File: config.mk
export PLATFORM = asap7
export DESIGN_NAME = alu_whole
export DESIGN_NICKNAME = d
export VERILOG_FILES = /design/src/rtl/alu_whole.sv
export SDC_FILE = /design/constraint.sdc
export NUM_CORES = 1
export LEC_CHECK = 0
export BUFFER_PORTS_ARGS = -buffer_cell BUFx2_ASAP7_75t_R
export CORE_UTILIZATION = 50
export CORNER = TC
export CTS_CLUSTER_DIAMETER = 20
export CTS_CLUSTER_SIZE = 20
export DETAILED_ROUTE_END_ITERATION = 8
export PLACE_DENSITY = 0.68
export SLEW_MARGIN = 20
export SYNTH_ARGS = -nofsm -noshare
export SYNTH_HDL_FRONTEND = slang
export SYNTH_SLANG_ARGS = --single-unit
File: constraint.sdc
# times in ps, capacitances in fF
create_clock -name clk -period 2030 [get_ports clk]
set_clock_uncertainty 15 [all_clocks]
set_input_delay 0 -clock clk [delete_from_list [all_inputs] [get_ports clk]]
set_output_delay 0 -clock clk [all_outputs]
set_load 5 [all_outputs]
File: src/rtl/alu_whole.sv
// MIPS-style execute-stage ALU: decodes ALUop/funct, computes one operation per
// cycle through a shared adder, and registers the result and flags.
module alu_whole #(
    parameter int WIDTH = 32
) (
    input  logic             clk,
    input  logic             rst_n,
    input  logic [1:0]       ALUop,
    input  logic [5:0]       Fuc,
    input  logic [WIDTH-1:0] Adat,
    input  logic [WIDTH-1:0] Bdat,
    output logic [WIDTH-1:0] Result,
    output logic             zero,
    output logic             carryout,
    output logic             overflow
);

    localparam logic [3:0] OP_ADD  = 4'd0;
    localparam logic [3:0] OP_ADDU = 4'd1;
    localparam logic [3:0] OP_SUB  = 4'd2;
    localparam logic [3:0] OP_SUBU = 4'd3;
    localparam logic [3:0] OP_AND  = 4'd4;
    localparam logic [3:0] OP_OR   = 4'd5;
    localparam logic [3:0] OP_XOR  = 4'd6;
    localparam logic [3:0] OP_NOR  = 4'd7;
    localparam logic [3:0] OP_SLT  = 4'd8;
    localparam logic [3:0] OP_SLTU = 4'd9;
    localparam logic [3:0] OP_NONE = 4'd10;

    logic [3:0]       op_sel;
    logic             sub_sel;
    logic [WIDTH-1:0] b_eff;
    logic [WIDTH:0]   sum_ext;
    logic             ovf_raw;
    logic             less_s;
    logic             less_u;

    logic [WIDTH-1:0] result_d, result_q;
    logic             zero_d, zero_q;
    logic             carry_d, carry_q;
    logic             ovf_d, ovf_q;

    always_comb begin
        op_sel = OP_NONE;
        case (ALUop)
            2'b00: op_sel = OP_ADD;
            2'b01: op_sel = OP_SUB;
            2'b11: op_sel = OP_OR;
            default: begin
                case (Fuc)
                    6'b100000: op_sel = OP_ADD;
                    6'b100001: op_sel = OP_ADDU;
                    6'b100010: op_sel = OP_SUB;
                    6'b100011: op_sel = OP_SUBU;
                    6'b100100: op_sel = OP_AND;
                    6'b100101: op_sel = OP_OR;
                    6'b100110: op_sel = OP_XOR;
                    6'b100111: op_sel = OP_NOR;
                    6'b101010: op_sel = OP_SLT;
                    6'b101011: op_sel = OP_SLTU;
                    default:   op_sel = OP_NONE;
                endcase
            end
        endcase
    end

    // One adder serves add, subtract and both compares: A + ~B + 1 for subtraction.
    always_comb begin
        sub_sel = (op_sel == OP_SUB) || (op_sel == OP_SUBU) ||
                  (op_sel == OP_SLT) || (op_sel == OP_SLTU);
        b_eff   = sub_sel ? ~Bdat : Bdat;
        sum_ext = {1'b0, Adat} + {1'b0, b_eff} + {{WIDTH{1'b0}}, sub_sel};
        ovf_raw = (Adat[WIDTH-1] == b_eff[WIDTH-1]) &&
                  (sum_ext[WIDTH-1] != Adat[WIDTH-1]);
        // Sign of the difference corrected by overflow gives the true signed order.
        less_s  = sum_ext[WIDTH-1] ^ ovf_raw;
        less_u  = ~sum_ext[WIDTH];
    end

    always_comb begin
        result_d = '0;
        carry_d  = 1'b0;
        ovf_d    = 1'b0;
        case (op_sel)
            OP_ADD, OP_SUB: begin
                result_d = sum_ext[WIDTH-1:0];
                carry_d  = sum_ext[WIDTH];
                ovf_d    = ovf_raw;
            end
            OP_ADDU, OP_SUBU: begin
                result_d = sum_ext[WIDTH-1:0];
                carry_d  = sum_ext[WIDTH];
            end
            OP_AND:  result_d = Adat & Bdat;
            OP_OR:   result_d = Adat | Bdat;
            OP_XOR:  result_d = Adat ^ Bdat;
            OP_NOR:  result_d = ~(Adat | Bdat);
            OP_SLT:  result_d = {{(WIDTH-1){1'b0}}, less_s};
            OP_SLTU: result_d = {{(WIDTH-1){1'b0}}, less_u};
            default: result_d = '0;
        endcase
        zero_d = (result_d == '0);
    end

    always_ff @(posedge clk or negedge rst_n) begin
        if (!rst_n) begin
            result_q <= '0;
            zero_q   <= 1'b1;
            carry_q  <= 1'b0;
            ovf_q    <= 1'b0;
        end else begin
            result_q <= result_d;
            zero_q   <= zero_d;
            carry_q  <= carry_d;
            ovf_q    <= ovf_d;
        end
    end

    assign Result   = result_q;
    assign zero     = zero_q;
    assign carryout = carry_q;
    assign overflow = ovf_q;

endmodule

File: asap7_excerpts/config.mk
# Excerpt of asap7/config.mk
# The design's config.mk overrides what is set with ?=.
export DONT_USE_CELLS          = *x1p*_ASAP7* *xp*_ASAP7*
export DONT_USE_CELLS          += SDF* ICG*
export MIN_ROUTING_LAYER       ?= M2
export MIN_CLK_ROUTING_LAYER   ?= M4
export MAX_ROUTING_LAYER       ?= M7
File: asap7_excerpts/tech.lef
# Excerpt of asap7/lef/asap7_tech_1x_201209.lef
LAYER M1
  TYPE ROUTING ;
  DIRECTION VERTICAL ;
  PITCH 0.036 ;
  WIDTH 0.018 ;
END M1
LAYER M2
  TYPE ROUTING ;
  DIRECTION HORIZONTAL ;
  WIDTH 0.018 ;
  PITCH 0.045 0.036 ;
END M2
LAYER M3
  TYPE ROUTING ;
  DIRECTION VERTICAL ;
  PITCH 0.036 ;
  WIDTH 0.018 ;
END M3
LAYER M4
  TYPE ROUTING ;
  DIRECTION HORIZONTAL ;
  PITCH 0.048 ;
  WIDTH 0.024 ;
END M4
LAYER M5
  TYPE ROUTING ;
  DIRECTION VERTICAL ;
  PITCH 0.048 ;
  WIDTH 0.024 ;
END M5
LAYER M6
  TYPE ROUTING ;
  DIRECTION HORIZONTAL ;
  PITCH 0.064 ;
  WIDTH 0.032 ;
END M6
LAYER M7
  TYPE ROUTING ;
  DIRECTION VERTICAL ;
  PITCH 0.064 ;
  WIDTH 0.032 ;
  TYPE ROUTING ;
  DIRECTION VERTICAL ;
END M7
# Excerpt of asap7/lef/asap7sc7p5t_28_R_1x_220121a.lef
SITE asap7sc7p5t
  CLASS CORE ;
  SIZE 0.054 BY 0.270 ;
END asap7sc7p5t
File: asap7_excerpts/setRC.tcl
# Excerpt of asap7/setRC.tcl
# kohm/um and fF/um, for estimates until the routed wires are extracted.
set_layer_rc -layer M2 -resistance 4.62311E-02 -capacitance 1.84542E-01
set_layer_rc -layer M3 -resistance 3.63251E-02 -capacitance 1.53955E-01
set_layer_rc -layer M4 -resistance 2.03083E-02 -capacitance 1.89434E-01
set_layer_rc -layer M5 -resistance 1.93005E-02 -capacitance 1.71593E-01
set_layer_rc -layer M6 -resistance 1.18619E-02 -capacitance 1.76146E-01
set_layer_rc -layer M7 -resistance 1.25311E-02 -capacitance 1.47030E-01
set_wire_rc -signal -resistance 3.23151E-02 -capacitance 1.73323E-01
set_wire_rc -clock -resistance 5.13971E-02 -capacitance 1.44549E-01
File: asap7_excerpts/cells.lib
/* Excerpt of the cell library that the flow read, with its values unchanged. Cells: for some kinds
   of gate, the type with the most instances after synthesis of run 1. It also covers part of the
   worst setup path after synthesis of run 1. Delay tables are given for some arcs of that path, cut
   to the rows and columns near its slews and loads. Where several tables fit an arc's edges, the
   slowest sets its delay; tables that set no delay on this path are left out. All files have the
   units and conditions of the first. Everything else is left out. */
/* asap7/lib/NLDM/asap7sc7p5t_AO_RVT_TT_nldm_211120.lib.gz */
library (asap7sc7p5t_AO_RVT_TT_nldm_211120) {
  delay_model : table_lookup;
  capacitive_load_unit (1,ff);
  leakage_power_unit : "1pW";
  time_unit : "1ps";
  voltage_unit : "1V";
  nom_temperature : 25;
  nom_voltage : 0.7;
  operating_conditions (PVT_0P7V_25C) {
    process : 1;
    temperature : 25;
    voltage : 0.7;
  }
  lu_table_template (delay_template_7x7_x1) {
    variable_1 : input_net_transition;
    variable_2 : total_output_net_capacitance;
  }
  cell (AO21x1_ASAP7_75t_R) {
    area : 0.08748;
    leakage_power () {
      value : 121.333;
    }
    pin (Y) {
      direction : output;
      function : "(A1 * A2) + (B)";
    }
    pin (A1) {
      direction : input;
      capacitance : 0.556025;
      rise_capacitance : 0.556025;
      fall_capacitance : 0.547479;
    }
    pin (A2) {
      direction : input;
      capacitance : 0.57002;
      rise_capacitance : 0.57002;
      fall_capacitance : 0.56961;
    }
    pin (B) {
      direction : input;
      capacitance : 0.570737;
      rise_capacitance : 0.56451;
      fall_capacitance : 0.570737;
    }
  }
  cell (AOI211x1_ASAP7_75t_R) {
    area : 0.17496;
    pin (Y) {
      direction : output;
      function : "(!A1 * !B * !C) + (!A2 * !B * !C)";
      timing () {
        related_pin : "C";
        timing_sense : negative_unate;
        timing_type : combinational;
        when : "(!A1 * A2 * !B)";
        cell_rise (delay_template_7x7_x1) {
          index_1 ("10, 20, 40");
          index_2 ("1.44, 2.88, 5.76");
          values ( \
            "17.7843, 26.2581, 42.9843", \
            "20.7176, 29.0592, 45.8509", \
            "26.1883, 35.379, 52.1181" \
          );
        }
      }
    }
    pin (A1) {
      direction : input;
      capacitance : 0.821352;
      rise_capacitance : 0.813361;
      fall_capacitance : 0.821352;
    }
    pin (A2) {
      direction : input;
      capacitance : 0.905058;
      rise_capacitance : 0.889274;
      fall_capacitance : 0.905058;
    }
    pin (B) {
      direction : input;
      capacitance : 0.880672;
      rise_capacitance : 0.866963;
      fall_capacitance : 0.880672;
    }
    pin (C) {
      direction : input;
      capacitance : 0.96419;
      rise_capacitance : 0.96419;
      fall_capacitance : 0.96351;
    }
  }
}
/* asap7/lib/NLDM/asap7sc7p5t_INVBUF_RVT_TT_nldm_220122.lib.gz */
library (asap7sc7p5t_INVBUF_RVT_TT_nldm_211120) {
  lu_table_template (delay_template_7x7_x1) {
    variable_1 : input_net_transition;
    variable_2 : total_output_net_capacitance;
  }
  cell (BUFx3_ASAP7_75t_R) {
    area : 0.08748;
    pin (Y) {
      direction : output;
      function : "A";
      timing () {
        related_pin : "A";
        timing_sense : positive_unate;
        timing_type : combinational;
        cell_fall (delay_template_7x7_x1) {
          index_1 ("5, 10, 20, 40, 80");
          index_2 ("5.76, 11.52");
          values ( \
            "22.6254, 29.2754", \
            "24.3236, 30.9962", \
            "27.9728, 34.4761", \
            "34.4179, 41.1153", \
            "43.3931, 50.3196" \
          );
        }
      }
    }
    pin (A) {
      direction : input;
      capacitance : 0.62959;
      rise_capacitance : 0.62959;
      fall_capacitance : 0.629566;
    }
  }
  cell (INVx1_ASAP7_75t_R) {
    area : 0.04374;
    leakage_power () {
      value : 51.1588;
    }
    pin (Y) {
      direction : output;
      function : "!A";
    }
    pin (A) {
      direction : input;
      capacitance : 0.619928;
      rise_capacitance : 0.619928;
      fall_capacitance : 0.619647;
    }
  }
}
/* asap7/lib/NLDM/asap7sc7p5t_OA_RVT_TT_nldm_211120.lib.gz */
library (asap7sc7p5t_OA_RVT_TT_nldm_211120) {
  lu_table_template (delay_template_7x7_x1) {
    variable_1 : input_net_transition;
    variable_2 : total_output_net_capacitance;
  }
  cell (OA21x2_ASAP7_75t_R) {
    area : 0.10206;
    pin (Y) {
      direction : output;
      function : "(A1 * B) + (A2 * B)";
      timing () {
        related_pin : "A2";
        timing_sense : positive_unate;
        timing_type : combinational;
        cell_rise (delay_template_7x7_x1) {
          index_1 ("40, 80");
          index_2 ("1.44, 2.88");
          values ( \
            "30.4579, 34.2161", \
            "37.5219, 41.3087" \
          );
        }
      }
    }
    pin (A1) {
      direction : input;
      capacitance : 0.554684;
      rise_capacitance : 0.547145;
      fall_capacitance : 0.554684;
    }
    pin (A2) {
      direction : input;
      capacitance : 0.584891;
      rise_capacitance : 0.583924;
      fall_capacitance : 0.584891;
    }
    pin (B) {
      direction : input;
      capacitance : 0.572654;
      rise_capacitance : 0.572654;
      fall_capacitance : 0.565111;
    }
  }
}
/* asap7/lib/NLDM/asap7sc7p5t_SIMPLE_RVT_TT_nldm_211120.lib.gz */
library (asap7sc7p5t_SIMPLE_RVT_TT_nldm_211120) {
  lu_table_template (delay_template_7x7_x1) {
    variable_1 : input_net_transition;
    variable_2 : total_output_net_capacitance;
  }
  cell (AND3x2_ASAP7_75t_R) {
    area : 0.10206;
    pin (Y) {
      direction : output;
      function : "(A * B * C)";
      timing () {
        related_pin : "C";
        timing_sense : positive_unate;
        timing_type : combinational;
        cell_rise (delay_template_7x7_x1) {
          index_1 ("10, 20, 40");
          index_2 ("1.44, 2.88");
          values ( \
            "29.4697, 33.7003", \
            "31.2282, 35.4503", \
            "34.4081, 38.6783" \
          );
        }
      }
    }
    pin (A) {
      direction : input;
      capacitance : 0.590458;
      rise_capacitance : 0.589166;
      fall_capacitance : 0.590458;
    }
    pin (B) {
      direction : input;
      capacitance : 0.550805;
      rise_capacitance : 0.550805;
      fall_capacitance : 0.539369;
    }
    pin (C) {
      direction : input;
      capacitance : 0.584114;
      rise_capacitance : 0.584114;
      fall_capacitance : 0.571866;
    }
  }
  cell (OR4x1_ASAP7_75t_R) {
    area : 0.10206;
    pin (Y) {
      direction : output;
      function : "(A) + (B) + (C) + (D)";
      timing () {
        related_pin : "D";
        timing_sense : positive_unate;
        timing_type : combinational;
        cell_rise (delay_template_7x7_x1) {
          index_1 ("20, 40");
          index_2 ("0.72, 1.44");
          values ( \
            "19.8108, 22.9483", \
            "24.6155, 27.7751" \
          );
        }
      }
    }
    pin (A) {
      direction : input;
      capacitance : 0.596175;
      rise_capacitance : 0.596175;
      fall_capacitance : 0.592498;
    }
    pin (B) {
      direction : input;
      capacitance : 0.551855;
      rise_capacitance : 0.541074;
      fall_capacitance : 0.551855;
    }
    pin (C) {
      direction : input;
      capacitance : 0.547777;
      rise_capacitance : 0.537029;
      fall_capacitance : 0.547777;
    }
    pin (D) {
      direction : input;
      capacitance : 0.567232;
      rise_capacitance : 0.554792;
      fall_capacitance : 0.567232;
    }
  }
  cell (XNOR2x2_ASAP7_75t_R) {
    area : 0.16038;
    leakage_power () {
      value : 236.537;
    }
    pin (Y) {
      direction : output;
      function : "(A * B) + (!A * !B)";
      timing () {
        related_pin : "B";
        timing_sense : positive_unate;
        timing_type : combinational;
        when : "A";
        cell_fall (delay_template_7x7_x1) {
          index_1 ("20, 40, 80");
          index_2 ("1.44, 2.88");
          values ( \
            "29.8218, 33.4497", \
            "34.4441, 38.0622", \
            "41.6294, 45.4494" \
          );
        }
      }
    }
    pin (A) {
      direction : input;
      capacitance : 0.972655;
      rise_capacitance : 0.968393;
      fall_capacitance : 0.972655;
    }
    pin (B) {
      direction : input;
      capacitance : 0.940348;
      rise_capacitance : 0.940348;
      fall_capacitance : 0.83577;
    }
  }
}
Yosys cells after proc, flatten, opt, wreduce, memory -nomap -nowiden
Index checks and enable logic that the tools add are counted.
{ "totals": {"regBits": 35, "latchBits": 0, "mem_bits_rw": 0, "romBits": 0, "out_inout_bits": 35, "wordCells": 51, "n_memories": 0} }
{ "op_classes": {"add_sub_neg": 2, "mul": 0, "div": 0, "magnitude_cmp": 0, "n_eq_ne": 23, "n_shift": 0, "n_mux": 6, "n_bitwise": 7, "reduce_logical": 9} }
{ "op_table": {"columns": ["op", "count"], "rows": [
  ["$pmux W32 S7", 1],
  ["$not A32 Y32", 2],
  ["$eq A6 B6 Y1 const B", 10],
  ["$pmux W4 S10", 1],
  ["$add A32 B32 Y33", 1],
  ["$add A33 B1 Y33", 1],
  ["$and A32 B32 Y32", 1],
  ["$logic_not A32 Y1", 1],
  ["$mux W32", 1],
  ["$or A32 B32 Y32", 1],
  ["$xor A32 B32 Y32", 1],
  ["$eq A4 B3 Y1 const B", 4],
  ["$pmux W4 S3", 1],
  ["$eq A4 B2 Y1 const B", 2],
  ["$eq A4 B4 Y1 const B", 2],
  ["$eq A4 B1 Y1 const B", 1],
  ["$logic_not A4 Y1", 1],
  ["$reduce_or A4 Y1", 1],
  ["$logic_or A1 B1 Y1", 3],
  ["$eq A2 B1 Y1 const B", 1],
  ["$eq A2 B2 Y1 const B", 1],
  ["$logic_not A2 Y1", 1],
  ["$mux W1", 2],
  ["$reduce_or A2 Y1", 1],
  ["other kinds (5)", 5]
]} }

Longest topological paths before layout
Gate-level depths: netlist of run 1.
{ "logic_depth": {"word_depth": 15, "mapped_depth": 23, "mapped_depth_nobuf": 17} }

Worst setup path before layout of run 1
OpenSTA, ideal clock, no wires.
{ "synth_path": {"path_type": "input to register", "from": "in ALUop[0]", "to": "reg zero_q (netlist: zero)", "setup_ps": 19.7, "t_arrival_ps": 672.4, "required_time_ps": 1995.3, "slack_ps": 1322.9, "stages": 22, "path_buffers": 6, "cell_sequence": "BUFx3 OR4x2 OA21x2 BUFx6f BUFx12f BUFx6f BUFx3 BUFx3 XNOR2x2 FAx1 OA21x2 OA21x2 AOI211x1 AOI211x1 AO211x2 AO221x2 OR4x1 AND5x1 OA211x2 AND5x1 AND5x1 AND3x2"} }
{ "synth_via": {"elab_chain_cells": 14} }
{ "synth_lines": {"columns": ["element", "line_no", "source"], "rows": [
  ["start, declared", "8", "input logic [1:0] ALUop,"],
  ["$eq A2 B2 Y1 (tied with other cells)", "45", "case (ALUop)"],
  ["$pmux W4 S3 (*)", "45", null],
  ["$eq A4 B2 Y1", "69, 84", null],
  ["$logic_or A1 B1 Y1 (2 in series)", "69", "sub_sel = (op_sel == OP_SUB) || (op_sel == OP_SUBU) ||"],
  ["$logic_or A1 B1 Y1", "70", "(op_sel == OP_SLT) || (op_sel == OP_SLTU);"],
  ["$mux W32", "71", "b_eff = sub_sel ? ~Bdat : Bdat;"],
  ["$add A32 B32 Y33", "72", "sum_ext = {1'b0, Adat} + {1'b0, b_eff} + {{WIDTH{1'b0}}, sub_sel};"],
  ["$add A33 B1 Y33", "72", null],
  ["$ne A1 B1 Y1", "74", "(sum_ext[WIDTH-1] != Adat[WIDTH-1]);"],
  ["$logic_and A1 B1 Y1", "73", "ovf_raw = (Adat[WIDTH-1] == b_eff[WIDTH-1]) &&"],
  ["$xor A1 B1 Y1", "76", "less_s = sum_ext[WIDTH-1] ^ ovf_raw;"],
  ["$pmux W32 S7 (*)", "84", "case (op_sel)"],
  ["$logic_not A32 Y1 (*)", "102", "zero_d = (result_d == '0);"],
  ["named net zero_d", "39", "logic zero_d, zero_q;"],
  ["end signal, assigned", "113", "zero_q <= zero_d;"],
  ["end, declared", "39", null]
]} }
The timed path passes the listed nets; every way through them passes the cells marked *.

Worst setup path in the final report of run 1
{ "layout_path": {"from": "in Fuc[4]", "to": "reg zero_q (netlist: zero)"} }
{ "layout_via": {"elab_chain_cells": 15} }
{ "layout_lines": {"columns": ["element", "line_no", "source"], "rows": [
  ["start, declared", "9", "input logic [5:0] Fuc,"],
  ["$eq A6 B6 Y1", "50", "case (Fuc)"],
  ["$pmux W4 S10 (*)", "50", null],
  ["$pmux W4 S3 (*)", "45", null],
  ["$eq A4 B2 Y1", "69, 84", null],
  ["$logic_or A1 B1 Y1 (2 in series)", "69", null],
  ["$logic_or A1 B1 Y1", "70", null],
  ["$mux W32", "71", null],
  ["$add A32 B32 Y33", "72", null],
  ["$add A33 B1 Y33", "72", null],
  ["$ne A1 B1 Y1", "74", null],
  ["$logic_and A1 B1 Y1", "73", null],
  ["$xor A1 B1 Y1", "76", null],
  ["$pmux W32 S7 (*)", "84", null],
  ["$logic_not A32 Y1 (*)", "102", null],
  ["named net zero_d", "39", null]
]} }
Marks and branches as above.

Use of the excerpt's cells after synthesis of run 1
{ "synth_cell_usage": {"columns": ["cell_type", "count", "area_um2"], "rows": [
  ["INVx1", 133, 5.817],
  ["XNOR2x2", 96, 15.396],
  ["AO21x1", 92, 8.048],
  ["OA21x2", 49, 5.001],
  ["OR4x1", 13, 1.327],
  ["BUFx3", 8, 0.700],
  ["AOI211x1", 5, 0.875],
  ["AND3x2", 1, 0.102],
  ["other types (39)", 601, 73.264],
  ["total", 998, 110.531]
]} }

Worst setup path after synthesis of run 1, arc by arc
OpenSTA, ideal clock, no wires.
{ "synth_launch": {"path_type": "input to register", "input_arrival_ps": 0.0} }
{ "synth_arcs": {"columns": ["cell_type", "pins", "edges", "input_transition_ps", "output_load_fF", "cell_delay_ps"], "rows": [
  ["BUFx3", "A to Y", "fall to fall", 0.0, 6.15, 21.4],
  ["OR4x2", "C to Y", "fall to fall", 18.3, 3.77, 54.5],
  ["OA21x2", "A2 to Y", "fall to fall", 25.7, 1.20, 29.4],
  ["BUFx6f", "A to Y", "fall to fall", 10.8, 6.60, 20.8],
  ["BUFx12f", "A to Y", "fall to fall", 12.2, 10.36, 20.8],
  ["BUFx6f", "A to Y", "fall to fall", 11.5, 7.77, 21.8],
  ["BUFx3", "A to Y", "fall to fall", 13.5, 7.26, 27.3],
  ["BUFx3", "A to Y", "fall to fall", 20.8, 8.04, 30.8],
  ["XNOR2x2", "B to Y", "fall to fall", 22.5, 1.49, 30.5],
  ["FAx1", "CI to CON", "fall to rise", 12.2, 2.67, 36.3],
  ["OA21x2", "A2 to Y", "rise to rise", 65.5, 1.82, 36.0],
  ["OA21x2", "B to Y", "rise to rise", 15.2, 0.87, 22.7],
  ["AOI211x1", "B to Y", "rise to fall", 9.8, 0.96, 10.7],
  ["AOI211x1", "C to Y", "fall to rise", 26.1, 4.55, 40.7],
  ["AO211x2", "A2 to Y", "rise to rise", 67.6, 0.48, 37.0],
  ["AO221x2", "B2 to Y", "rise to rise", 10.2, 3.61, 35.2],
  ["OR4x1", "D to Y", "rise to rise", 24.5, 0.47, 19.8],
  ["AND5x1", "C to Y", "rise to rise", 8.4, 1.02, 40.4],
  ["OA211x2", "C to Y", "rise to rise", 19.3, 0.51, 27.3],
  ["AND5x1", "E to Y", "rise to rise", 10.5, 0.47, 40.1],
  ["AND5x1", "D to Y", "rise to rise", 14.6, 0.58, 40.9],
  ["AND3x2", "C to Y", "rise to rise", 15.6, 0.56, 27.9]
]} }
{ "synth_path_end": {"t_arrival_ps": 672.4, "required_time_ps": 1995.3, "slack_ps": 1322.9} }

==> metrics.yaml, run 1 <==
status:
  status: "completed"
grt:
  grt_max_degree: 60
  grt_pass1_vias: 8443
  gr-total-overflow: 0
  grt_pass1_wl_um: 4330
  track_usage_pct: 11.7
power_and_ir_drop:
  p_sw_mw: 0.0550
  p_sw_share_pct: 42.6
  pwr_density_cell_nw_per_um2: 1060
  p_leak_nw: 88.9
  p_clk_share_pct: 13.3
  peakVddDrop_mv: 0.592
  p_comb_share_pct: 68.7
  p_int_mw: 0.0740
  power_frac_seq_pct: 18.0
synthesis:
  synthCells: 998
  yosys.area.top_type: "XNOR2x2"
  ys_async_sr_fraction_pct: 100
  synth.distinct_cells: 47
  synth_ff_type: "DFFASRHQNx1"
  synth_top_cell_area_share_pct: 13.9
  syn_area_sq_um: 111
  yosysWarnings: 1
  postSynthAreaPerCell_sq_um: 0.111
  seq_area_frac_synth_pct: 12.0
  ys_ff_latch: 35
  synth_area_leaders: "XNOR2x2, DFFASRHQNx1, AO21x1"
clock_tree:
  cts_tree: "built"
  clock_sinks: 35
  max-clock-path-buffers: 2
  path_clk_slew_ps: 20
  cts.repair.resized: 0
  cts_root_buf: "BUFx4"
  numCtsBuffers: 5
  htreeDepth: 2
  post-cts-setup-buffers: 0
timing:
  fin_crit_sh_pct: 31.3
  max_freq_mhz: 1580
  finalHoldViolCount: 0
  worst_pin_slew_ps: 241
  tns_ps: 0
  grt_setup_unrepaired: "no"
  maxSlewHeadroom_pct: 24.6
  setup_viol: 0
  maxSlewViolCount: 0
  fin_ws_ps: 1396
  min_period_ps: 634
layout:
  n_antenna_cell: 0
  syn2layout_area_growth_pct: 9.83
  final_common_cell: "BUFx2"
  layout_common_cells: "BUFx2, INVx1, XNOR2x2"
  drive_above_1_share_pct: 42.7
  nNetsFinal: 1193
  stdcell_area_sq_um: 121
  final_util_pct: 56.3
detailed_routing:
  vias: 9885
  dr.first_iter.drc_count: 339
  ant_nets: 0
  drc: 0
  wl_per_cell_um: 2.31
  postRouteWirelength_um: 2830
  drtPass1Iterations: 4
  viasPerCell: 8.06
min_path:
  whs_endpoint: "Result[20]"
  holdCritPathClass: "primary input to flip-flop"
  min_path_cells: 4
  hold_start: "Adat[20]"
place:
  place_congestion: 0.571
  dp_slack_ps: 1347
  postPlaceCellArea_sq_um: 118
  numPortBuffers: 108
  hpwl_um: 2160
worst_setup_path:
  crit_type: "primary input to flip-flop"
  crit_required_ps: 2053
  end_kind: "flip-flop"
  cp_max_fo: 22
  crit_arrival_ps: 658
  startpoint_type: "primary input"
run:
  drv_cap: 0
floorplanning:
  io_pins: 109
  row_count: 54
  core_area_sq_um: 216
  start_util_pct: 51.2
  die-area_sq_um: 285
  die_h_um: 16.9
  die_w_um: 16.9
## through the flow
stage	total power [mW]	hold slack [ps]	cells
floorplan	0.0960	-41.7	1032
global placement	0.111	14.4	1188
detailed placement	0.111	14.6	1188
CTS	0.129	0.0144	1227
global route	0.134	1.02	1227
finish	0.129	0.325	1227
## cells in the mapped netlist, types with 2 or more instances
master and instances:
AND2x2 82, AND3x1 64, AND4x1 14, AND5x1 9, AO211x2 16, AO21x1 92
AO21x2 2, AO221x1 11, AO22x1 5, AO31x2 5, AO32x1 47, AOI211x1 5
AOI21x1 14, AOI221x1 2, AOI22x1 2, BUFx2 51, BUFx3 8, BUFx6f 6
DFFASRHQNx1 35, INVx1 133, MAJx2 5, NAND2x1 33, NAND3x1 4, NOR2x1 18
NOR3x1 5, OA211x2 43, OA21x2 49, OA31x2 2, OAI21x1 21, OR2x2 15
OR3x1 67, OR4x1 13, OR5x1 6, XNOR2x1 5, XNOR2x2 96, XOR2x2 2
## routing by layer
layer  vias up  wire length (um)  track usage (%)
M1        3763                 -                -
M2        5335              1120             31.0
M3         722              1230             21.0
M4          63               428             3.59
M5           2                51             1.66
M6           0                 0                0
M7           -                 0                0
## timing repair
item | CTS | global route
endpoints found under the setup margin | 0 | 0
hold endpoints to repair | 52 | 0
hold buffers | 31 | 0
## power groups by stage
stage               Sequential (mW)  Clock, mW  Combinational, mW
finish                       0.0233     0.0172             0.0887
global route                 0.0234     0.0179             0.0924
CTS                          0.0233     0.0173             0.0883
detailed placement           0.0238          0             0.0869
global placement             0.0238          0             0.0867
floorplan                    0.0237          0             0.0723
## layout make-up
| cell class | instances | area (sq um) |
|---|---|---|
| Fill cell | 1297 | 94.3 |
| Multi-Input combinational cell | 762 | 85.8 |
| Sequential cell | 35 | 13.3 |
| Timing Repair Buffer | 145 | 10.7 |
| Inverter | 134 | 5.90 |
| Tap cell | 108 | 3.15 |
| Tie cell | 35 | 1.53 |
| Clock buffer | 8 | 1.12 |
## critical path: stages
cell and delay, ps:
BUFx2 21, INVx1 21, NAND2x1 82, OA21x2 51, XNOR2x2 38, FAx1 39
OA21x2 38, OA21x2 23, AOI211x1 11, AOI211x1 46, AO211x2 40, AO221x2 38
OR4x1 22, AND5x1 42, OA211x2 28, AND5x1 43, AND5x1 42, AND3x2 28
## cell families (layout without fill, tap and decap cells)
family | after synthesis | count (layout) | synth area share (%)
compound gates | 320 | 320 | 34.0
xor+xnor | 103 | 103 | 15.0
fa+ha+maj | 6 | 6 | 0.778
buf+inv | 200 | 287 | 10.4
flops | 35 | 35 | 12.0
other cells | 1 | 35 | 0.0396
simple gates | 333 | 333 | 27.8
## registers in the layout, indices dropped and copies added (netlist names)
register / flops
carryout: 1
zero: 1
overflow: 1
Result: 32
## worst max path at each step
stage,start,endpoint,slack [ps],depth (start not counted)
after detailed placement,Fuc[4],zero,1347,18
after floorplan,ALUop[0],zero,1323,22
final,Fuc[4],zero,1396,18
after global routing,Fuc[4],zero,1378,18
after CTS,Fuc[4],zero,1404,18
after global placement,Fuc[4],zero,1358,18
No activity file was read; power rests on OpenSTA's default activity.
==> inputs of run 2 (changes only) <==
--- a/config.mk
+++ b/config.mk
@@ -5,13 +5,14 @@
 export SDC_FILE = /design/constraint.sdc
 export NUM_CORES = 1
 export LEC_CHECK = 0
+export ABC_AREA = 1
 export BUFFER_PORTS_ARGS = -buffer_cell BUFx2_ASAP7_75t_R
 export CORE_UTILIZATION = 50
 export CORNER = TC
 export CTS_CLUSTER_DIAMETER = 20
 export CTS_CLUSTER_SIZE = 20
 export DETAILED_ROUTE_END_ITERATION = 8
-export PLACE_DENSITY = 0.68
+export PLACE_DENSITY = 0.71
 export SLEW_MARGIN = 20
 export SYNTH_ARGS = -nofsm -noshare
 export SYNTH_HDL_FRONTEND = slang
==> constraint.sdc (replaced) <==
# times in ps, capacitances in fF
create_clock -name clk -period 540 [get_ports clk]
set_clock_uncertainty 15 [all_clocks]
set_input_delay 0 -clock clk [delete_from_list [all_inputs] [get_ports clk]]
set_output_delay 0 -clock clk [all_outputs]
set_load 5 [all_outputs]
==> run 2 against run 1 <==
Net effect: hold slack improved by 0.10 ps; via count fell by 12%; combinational power rose to 4.8 times the previous value; first-iteration DRC count fell by 50%; wire length fell by 18%; non-clock buffer count rose by 52; final area fell by 0.17%; power rose to 4.4 times the previous value; worst setup slack got worse by 1400 ps; flip-flop and latch count did not move; critical path type unchanged.
==> metrics.yaml, run 2 <==
synthesis:
  ys_async_sr_fraction_pct: 100  # unchanged
  seq_area_frac_synth_pct: 12.9  # was 12.0%
  synth.distinct_cells: 36  # was 47
  yosysWarnings: 1  # unchanged
  synth_ff_type: "DFFASRHQNx1"  # unchanged
  synth_top_cell_area_share_pct: 16.4  # was 13.9%
  yosys.area.top_type: "AOI21x1"  # was XNOR2x2
  synthCells: 991  # was 998
  synth_area_leaders: "AOI21x1, DFFASRHQNx1, OAI21x1"  # was XNOR2x2, DFFASRHQNx1, AO21x1
  ys_top_cells_by_count: "INVx1, AOI21x1, NOR2x1"  # was INVx1, XNOR2x2, AO21x1
  synth_most_common_cell: "INVx1"  # unchanged
  syn_area_sq_um: 103  # was 111 sq um
  postSynthAreaPerCell_sq_um: 0.104  # was 0.111 sq um
  ys_ff_latch: 35  # unchanged
timing:
  fin_crit_sh_pct: 91.6
  setup_viol: 0  # unchanged
  tns_ps: 0  # unchanged
  maxSlewViolCount: 0  # unchanged
  max_freq_mhz: 2020
  worst_pin_slew_ps: 147  # was 241 ps
  grt_setup_unrepaired: "no"  # unchanged
  hold-worst-slack_ps: 0.429  # was 0.325 ps
  finalHoldViolCount: 0  # unchanged
  maxSlewHeadroom_pct: 54.1  # was 24.6%
  min_period_ps: 495
clock_tree:
  cts_root_buf: "BUFx4"  # unchanged
  cts.repair.resized: 0  # unchanged
  cts_tree: "built"  # unchanged
  numCtsBuffers: 5  # unchanged
  max-clock-path-buffers: 2  # unchanged
  path_clk_slew_ps: 19  # was 20 ps
  clock_sinks: 35  # unchanged
  htreeDepth: 2  # unchanged
grt:
  gr-total-overflow: 0  # unchanged
  track_usage_pct: 10.7  # was 11.7%
  grt_pass1_wl_um: 3790  # was 4330 um
  grt_max_degree: 36  # was 60
  grt_pass1_vias: 8114  # was 8443
layout:
  nFillCells: 1235  # was 1297
  layout_common_cells: "INVx1, BUFx2, AOI21x1"  # was BUFx2, INVx1, XNOR2x2
  n_antenna_cell: 0  # unchanged
  drive_above_1_share_pct: 28.0  # was 42.7%
  largest_register_ffs: 32  # unchanged
  final_common_cell: "INVx1"  # was BUFx2
  syn2layout_area_growth_pct: 17.5  # was 9.83%
  nNetsFinal: 1269  # was 1193
place:
  hpwl_um: 2000  # was 2160 um
  place_congestion: 0.619  # was 0.571
  numPortBuffers: 108  # unchanged
min_path:
  hold_start: "Bdat[16]"  # was Adat[20]
  whs_endpoint: "Result[16]"  # was Result[20]
  min_path_cells: 5  # was 4
  holdCritPathClass: "primary input to flip-flop"  # unchanged
detailed_routing:
  wl_per_cell_um: 1.78  # was 2.31 um
  ant_nets: 0  # unchanged
  postRouteWirelength_um: 2310  # was 2830 um
  top_layer: "M5"
  drtPass1Iterations: 5  # was 4
  viasPerCell: 6.71  # was 8.06
  vias: 8716  # was 9885
  wl_m3_um: 1130  # was 1230 um
  dr.first_iter.drc_count: 171  # was 339
  drc: 0  # unchanged
  wl_m4_um: 296  # was 428 um
  drt-m2-wl_um: 830  # was 1120 um
floorplanning:
  row_count: 52  # was 54
  core_area_sq_um: 201  # was 216 sq um
  io_pins: 109  # unchanged
  die-area_sq_um: 268  # was 285 sq um
  die_w_um: 16.4  # was 16.9 um
  start_util_pct: 51.3  # was 51.2%
  die_h_um: 16.4  # was 16.9 um
power_and_ir_drop:
  p_leak_nw: 90.5  # was 88.9 nW
  power.total_mw: 0.574  # was 0.129 mW
  peakVddDrop_mv: 1.76  # was 0.592 mV
  pwr_density_cell_nw_per_um2: 4730  # was 1060 nW/um^2
worst_setup_path:
  crit_type: "primary input to flip-flop"  # unchanged
  crit_chain: "BUFx2 > INVx1 > NAND3x1 > OAI21x1 > NAND3x1 > OAI21x1 > BUFx10 > NOR2x1 > OAI21x1 > AND2x2 > NAND2x1 > NOR2x1 > NAND3x1 > NAND2x1 > NAND2x1 > OAI21x1 > OR2x2 > AOI21x1 > NAND2x1 > NOR2x1 > NAND3x1 > NOR2x1"  # was BUFx2 > INVx1 > NAND2x1 > OA21x2 > XNOR2x2 > FAx1 > OA21x2 > OA21x2 > AOI211x1 > AOI211x1 > AO211x2 > AO221x2 > OR4x1 > AND5x1 > OA211x2 > AND5x1 > AND5x1 > AND3x2
  max_stage_delay_ps: 33  # was 82 ps
  crit_arrival_ps: 517  # was 658 ps
  startpoint_type: "primary input"  # unchanged
  end_kind: "flip-flop"  # unchanged
  cp_max_fo: 31  # was 22
  cp_slowest_cell: "BUFx10"  # was NAND2x1
  critPathTopFamily: "simple AND/OR/NAND/NOR gates"  # was compound AO/OA/AOI/OAI gates
  cp_num_buf_inv: 3  # was 2
  crit_required_ps: 562  # was 2053 ps
run:
  drv_cap: 0  # unchanged
status:
  status: "completed"  # unchanged
==> run 2: worst max-delay path by stage <==
stage	start	to	slack, ps	cells after the start
floorplan	ALUop[0]	zero	35	22
global placement	Fuc[4]	zero	6	22
detailed placement	Fuc[4]	zero	0.7	24
CTS	Fuc[4]	zero	57	24
global route	Fuc[4]	zero	18	24
finish	Fuc[4]	zero	45	22
==> run 2: area by class of cell <==
class,instances,area [sq um],area share [%]
timing repair buffer,197,15.5,12.8
sequential,35,13.3,10.9
clock buffer,8,0.933,0.770
multi-input combinational,732,78.6,64.8
tap,104,3.03,2.50
tie,35,1.53,1.26
inverter,188,8.34,6.88
==> run 2: metrics by stage <==
step	cell area [sq um]	instances	utilization, %	setup slack [ps]
6_report	121	1299	60.3	45.5
5_1_grt	121	1299	60.3	18.1
4_1_cts	121	1299	60.3	57.3
3_5_place_dp	117	1244	58.1	0.652
3_3_place_gp	117	1244	58.1	6.10
2_1_floorplan	105	1025	-	34.8
==> run 2: cell families after synthesis <==
group | after synthesis | share of synthesized area [%]
flops | 35 | 12.9
fa+ha+maj | 1 | 0.198
other cells | 1 | 0.0424
simple gates | 346 | 31.8
compound gates | 346 | 38.1
buf+inv | 223 | 10.9
xor+xnor | 39 | 6.09
==> run 2: per-layer routing <==
metal	global-route usage [%]	vias to the layer above
M1	-	3568
M2	25.3	4623
M3	21.9	462
M4	2.75	63
M5	2.07	0
M6	0	0
M7	0	-
==> run 2: what timing repair did <==
item / CTS / global route
setup buffers: 0 / 0
hold endpoints to repair: 55 / 0
hold buffers: 47 / 0
==> run 2: power breakdown <==
part           switching, mW  internal (mW)  total (mW)
clock network         0.0233         0.0308      0.0541
registers            0.00529         0.0888      0.0941
logic                  0.267          0.158       0.425
==> inputs of run 3 (changes only) <==
--- a/config.mk
+++ b/config.mk
@@ -12,6 +12,7 @@
 export CTS_CLUSTER_DIAMETER = 20
 export CTS_CLUSTER_SIZE = 20
 export DETAILED_ROUTE_END_ITERATION = 8
+export HOLD_SLACK_MARGIN = 8.0
 export PLACE_DENSITY = 0.71
 export SLEW_MARGIN = 20
 export SYNTH_ARGS = -nofsm -noshare
==> run 3 against run 2 <==
Net effect: sequential share of layout area fell by 0.31 points; combinational power rose by 2%; flip-flop and latch count did not move; die area did not move; highest routed layer unchanged.
==> metrics.yaml, run 3 (synthesis results as in run 2) <==
status:
  status: "completed"  # unchanged
layout:
  layout_common_cells: "BUFx2, INVx1, AOI21x1"  # was INVx1, BUFx2, AOI21x1
  nNetsFinal: 1318  # was 1269
  final_common_cell: "BUFx2"  # was INVx1
  syn2layout_area_growth_pct: 21.0  # was 17.5%
  nFillCells: 1226  # was 1235
  n_antenna_cell: 0  # unchanged
  largest_register_ffs: 32  # unchanged
  drive_above_1_share_pct: 30.9  # was 28.0%
  final_cells: 1348  # was 1299
worst_setup_path:
  cp_num_buf_inv: 4  # was 3
  critPathTopFamily: "simple AND/OR/NAND/NOR gates"  # unchanged
  crit_required_ps: 574  # was 562 ps
  cp_slowest_cell: "NOR2x1"  # was BUFx10
  end_kind: "flip-flop"  # unchanged
  crit_arrival_ps: 532  # was 517 ps
  crit_top_cell: "NAND2x1"
  max_stage_delay_ps: 33  # about the same
  crit_chain: "BUFx2 > INVx1 > NAND3x1 > OAI21x1 > NAND3x1 > OAI21x1 > BUFx10 > NOR2x1 > OAI21x1 > NAND2x1 > NOR2x1 > INVx1 > OA21x2 > OAI21x1 > NAND2x1 > NOR2x1 > NAND2x1 > NAND2x1 > AOI21x1 > AOI21x1 > NAND2x1 > NOR2x1 > NAND2x1 > NOR2x1"  # was BUFx2 > INVx1 > NAND3x1 > OAI21x1 > NAND3x1 > OAI21x1 > BUFx10 > NOR2x1 > OAI21x1 > AND2x2 > NAND2x1 > NOR2x1 > NAND3x1 > NAND2x1 > NAND2x1 > OAI21x1 > OR2x2 > AOI21x1 > NAND2x1 > NOR2x1 > NAND3x1 > NOR2x1
  cp_max_fo: 31  # unchanged
  crit_type: "primary input to flip-flop"  # unchanged
  crit_start: "Fuc[4]"  # unchanged
  startpoint_type: "primary input"  # unchanged
detailed_routing:
  ant_nets: 0  # unchanged
  drc: 0  # unchanged
  postRouteWirelength_um: 2350  # was 2310 um
  drt-m2-wl_um: 832  # was 830 um
  vias: 8897  # was 8716
  wl_m4_um: 305  # was 296 um
  wl_per_cell_um: 1.74  # was 1.78 um
  dr.first_iter.drc_count: 240  # was 171
  wl_m3_um: 1150  # was 1130 um
  viasPerCell: 6.60  # was 6.71
  drtPass1Iterations: 4  # was 5
run:
  drv_cap: 0  # unchanged
timing:
  hold-worst-slack_ps: 8.84  # was 0.429 ps
  max_freq_mhz: 2010  # was 2020 MHz
  tns_ps: 0  # unchanged
  worst_pin_slew_ps: 147  # about the same
  min_period_ps: 498  # was 495 ps
  setup_viol: 0  # unchanged
  grt_setup_unrepaired: "no"  # unchanged
  maxSlewHeadroom_pct: 54.0  # was 54.1%
  fin_crit_sh_pct: 92.3  # was 91.6%
  fin_ws_ps: 41.8  # was 45.5 ps
  finalHoldViolCount: 0  # unchanged
  maxSlewViolCount: 0  # unchanged
floorplanning:
  io_pins: 109  # unchanged
  die_w_um: 16.4  # unchanged
  die_h_um: 16.4  # unchanged
  start_util_pct: 51.3  # unchanged
  row_count: 52  # unchanged
  core_area_sq_um: 201  # unchanged
  die-area_sq_um: 268  # unchanged
grt:
  track_usage_pct: 11.0  # was 10.7%
  grt_pass1_vias: 8380  # was 8114
  grt_pass1_wl_um: 3890  # was 3790 um
  grt_max_degree: 36  # unchanged
  gr-total-overflow: 0  # unchanged
power_and_ir_drop:
  p_leak_nw: 94.5  # was 90.5 nW
  p_comb_share_pct: 74.6  # was 74.2%
  p_int_mw: 0.284  # was 0.278 mW
  power.total_mw: 0.583  # was 0.574 mW
  p_sw_mw: 0.299  # was 0.296 mW
  peakVddDrop_mv: 1.74  # was 1.76 mV
  p_sw_share_pct: 51.3  # was 51.6%
  pwr_density_cell_nw_per_um2: 4670  # was 4730 nW/um^2
  power_frac_seq_pct: 16.2  # was 16.4%
  p_clk_share_pct: 9.3  # was 9.4%
place:
  dpl.cell_count: 1244  # unchanged
  numPortBuffers: 108  # unchanged
  dp_slack_ps: 0.652  # unchanged
  place_congestion: 0.619  # unchanged
  hpwl_um: 2000  # unchanged
clock_tree:
  max-clock-path-buffers: 2  # unchanged
  cts_root_buf: "BUFx4"  # unchanged
  numCtsBuffers: 5  # unchanged
  clock_sinks: 35  # unchanged
  htreeDepth: 2  # unchanged
  post-cts-setup-buffers: 0  # unchanged
  cts_tree: "built"  # unchanged
  path_clk_slew_ps: 20  # was 19 ps
min_path:
  hold_start: "Bdat[3]"  # was Bdat[16]
  holdCritPathClass: "primary input to flip-flop"  # unchanged
==> run 3: changes by cell type in the layout (fill, tap and decap cells not counted) <==
cell,previous run,this run
BUFx2,156,205
==> run 3: worst paths after layout <==
| check | end | cells after the start |
|---|---|---|
| worst max-delay path | zero | 24 |
| worst min-delay path | Result[3] | 5 |
| max in group asynchronous | zero | 5 |
| min in group asynchronous | Result[1] | 5 |
==> run 3: power by group through the flow <==
stage / logic, mW / clock network, mW / registers (mW)
2_1_floorplan: 0.338 / 0 / 0.0952
3_3_place_gp: 0.418 / 0 / 0.0958
3_5_place_dp: 0.420 / 0 / 0.0962
4_1_cts: 0.434 / 0.0548 / 0.0944
5_1_grt: 0.456 / 0.0570 / 0.0951
6_report: 0.434 / 0.0542 / 0.0941
==> run 3: cell type report <==
cell class	instances	area [sq um]	area share, %
Clock buffer	8	0.933	0.748
Sequential cell	35	13.3	10.6
Tap cell	104	3.03	2.43
Timing Repair Buffer	246	19.1	15.3
Multi-Input combinational cell	732	78.6	63.0
Tie cell	35	1.53	1.23
Inverter	188	8.34	6.68
==> run 3: layer usage <==
layer / vias to the layer above / share of wire [%] / track usage [%]
M1: 3666 / - / -
M2: 4666 / 35 / 25.8
M3: 496 / 49 / 22.5
M4: 69 / 13 / 2.78
M5: 0 / 2.6 / 2.08
M6: 0 / 0 / 0
M7: - / 0 / 0
==> run 3: stage by stage <==
step	util, %	cell area [sq um]
after global placement	58.1	117
after CTS	62.1	125
after floorplan	-	105
after detailed placement	58.1	117
after global routing	62.1	125
final	62.1	125
==> run 3: timing repair <==
| item | 4_1_cts | 5_1_grt |
|---|---|---|
| hold buffers | 96 | 0 |
| resized for setup | 0 | 0 |
| hold endpoints to repair | 67 | 0 |
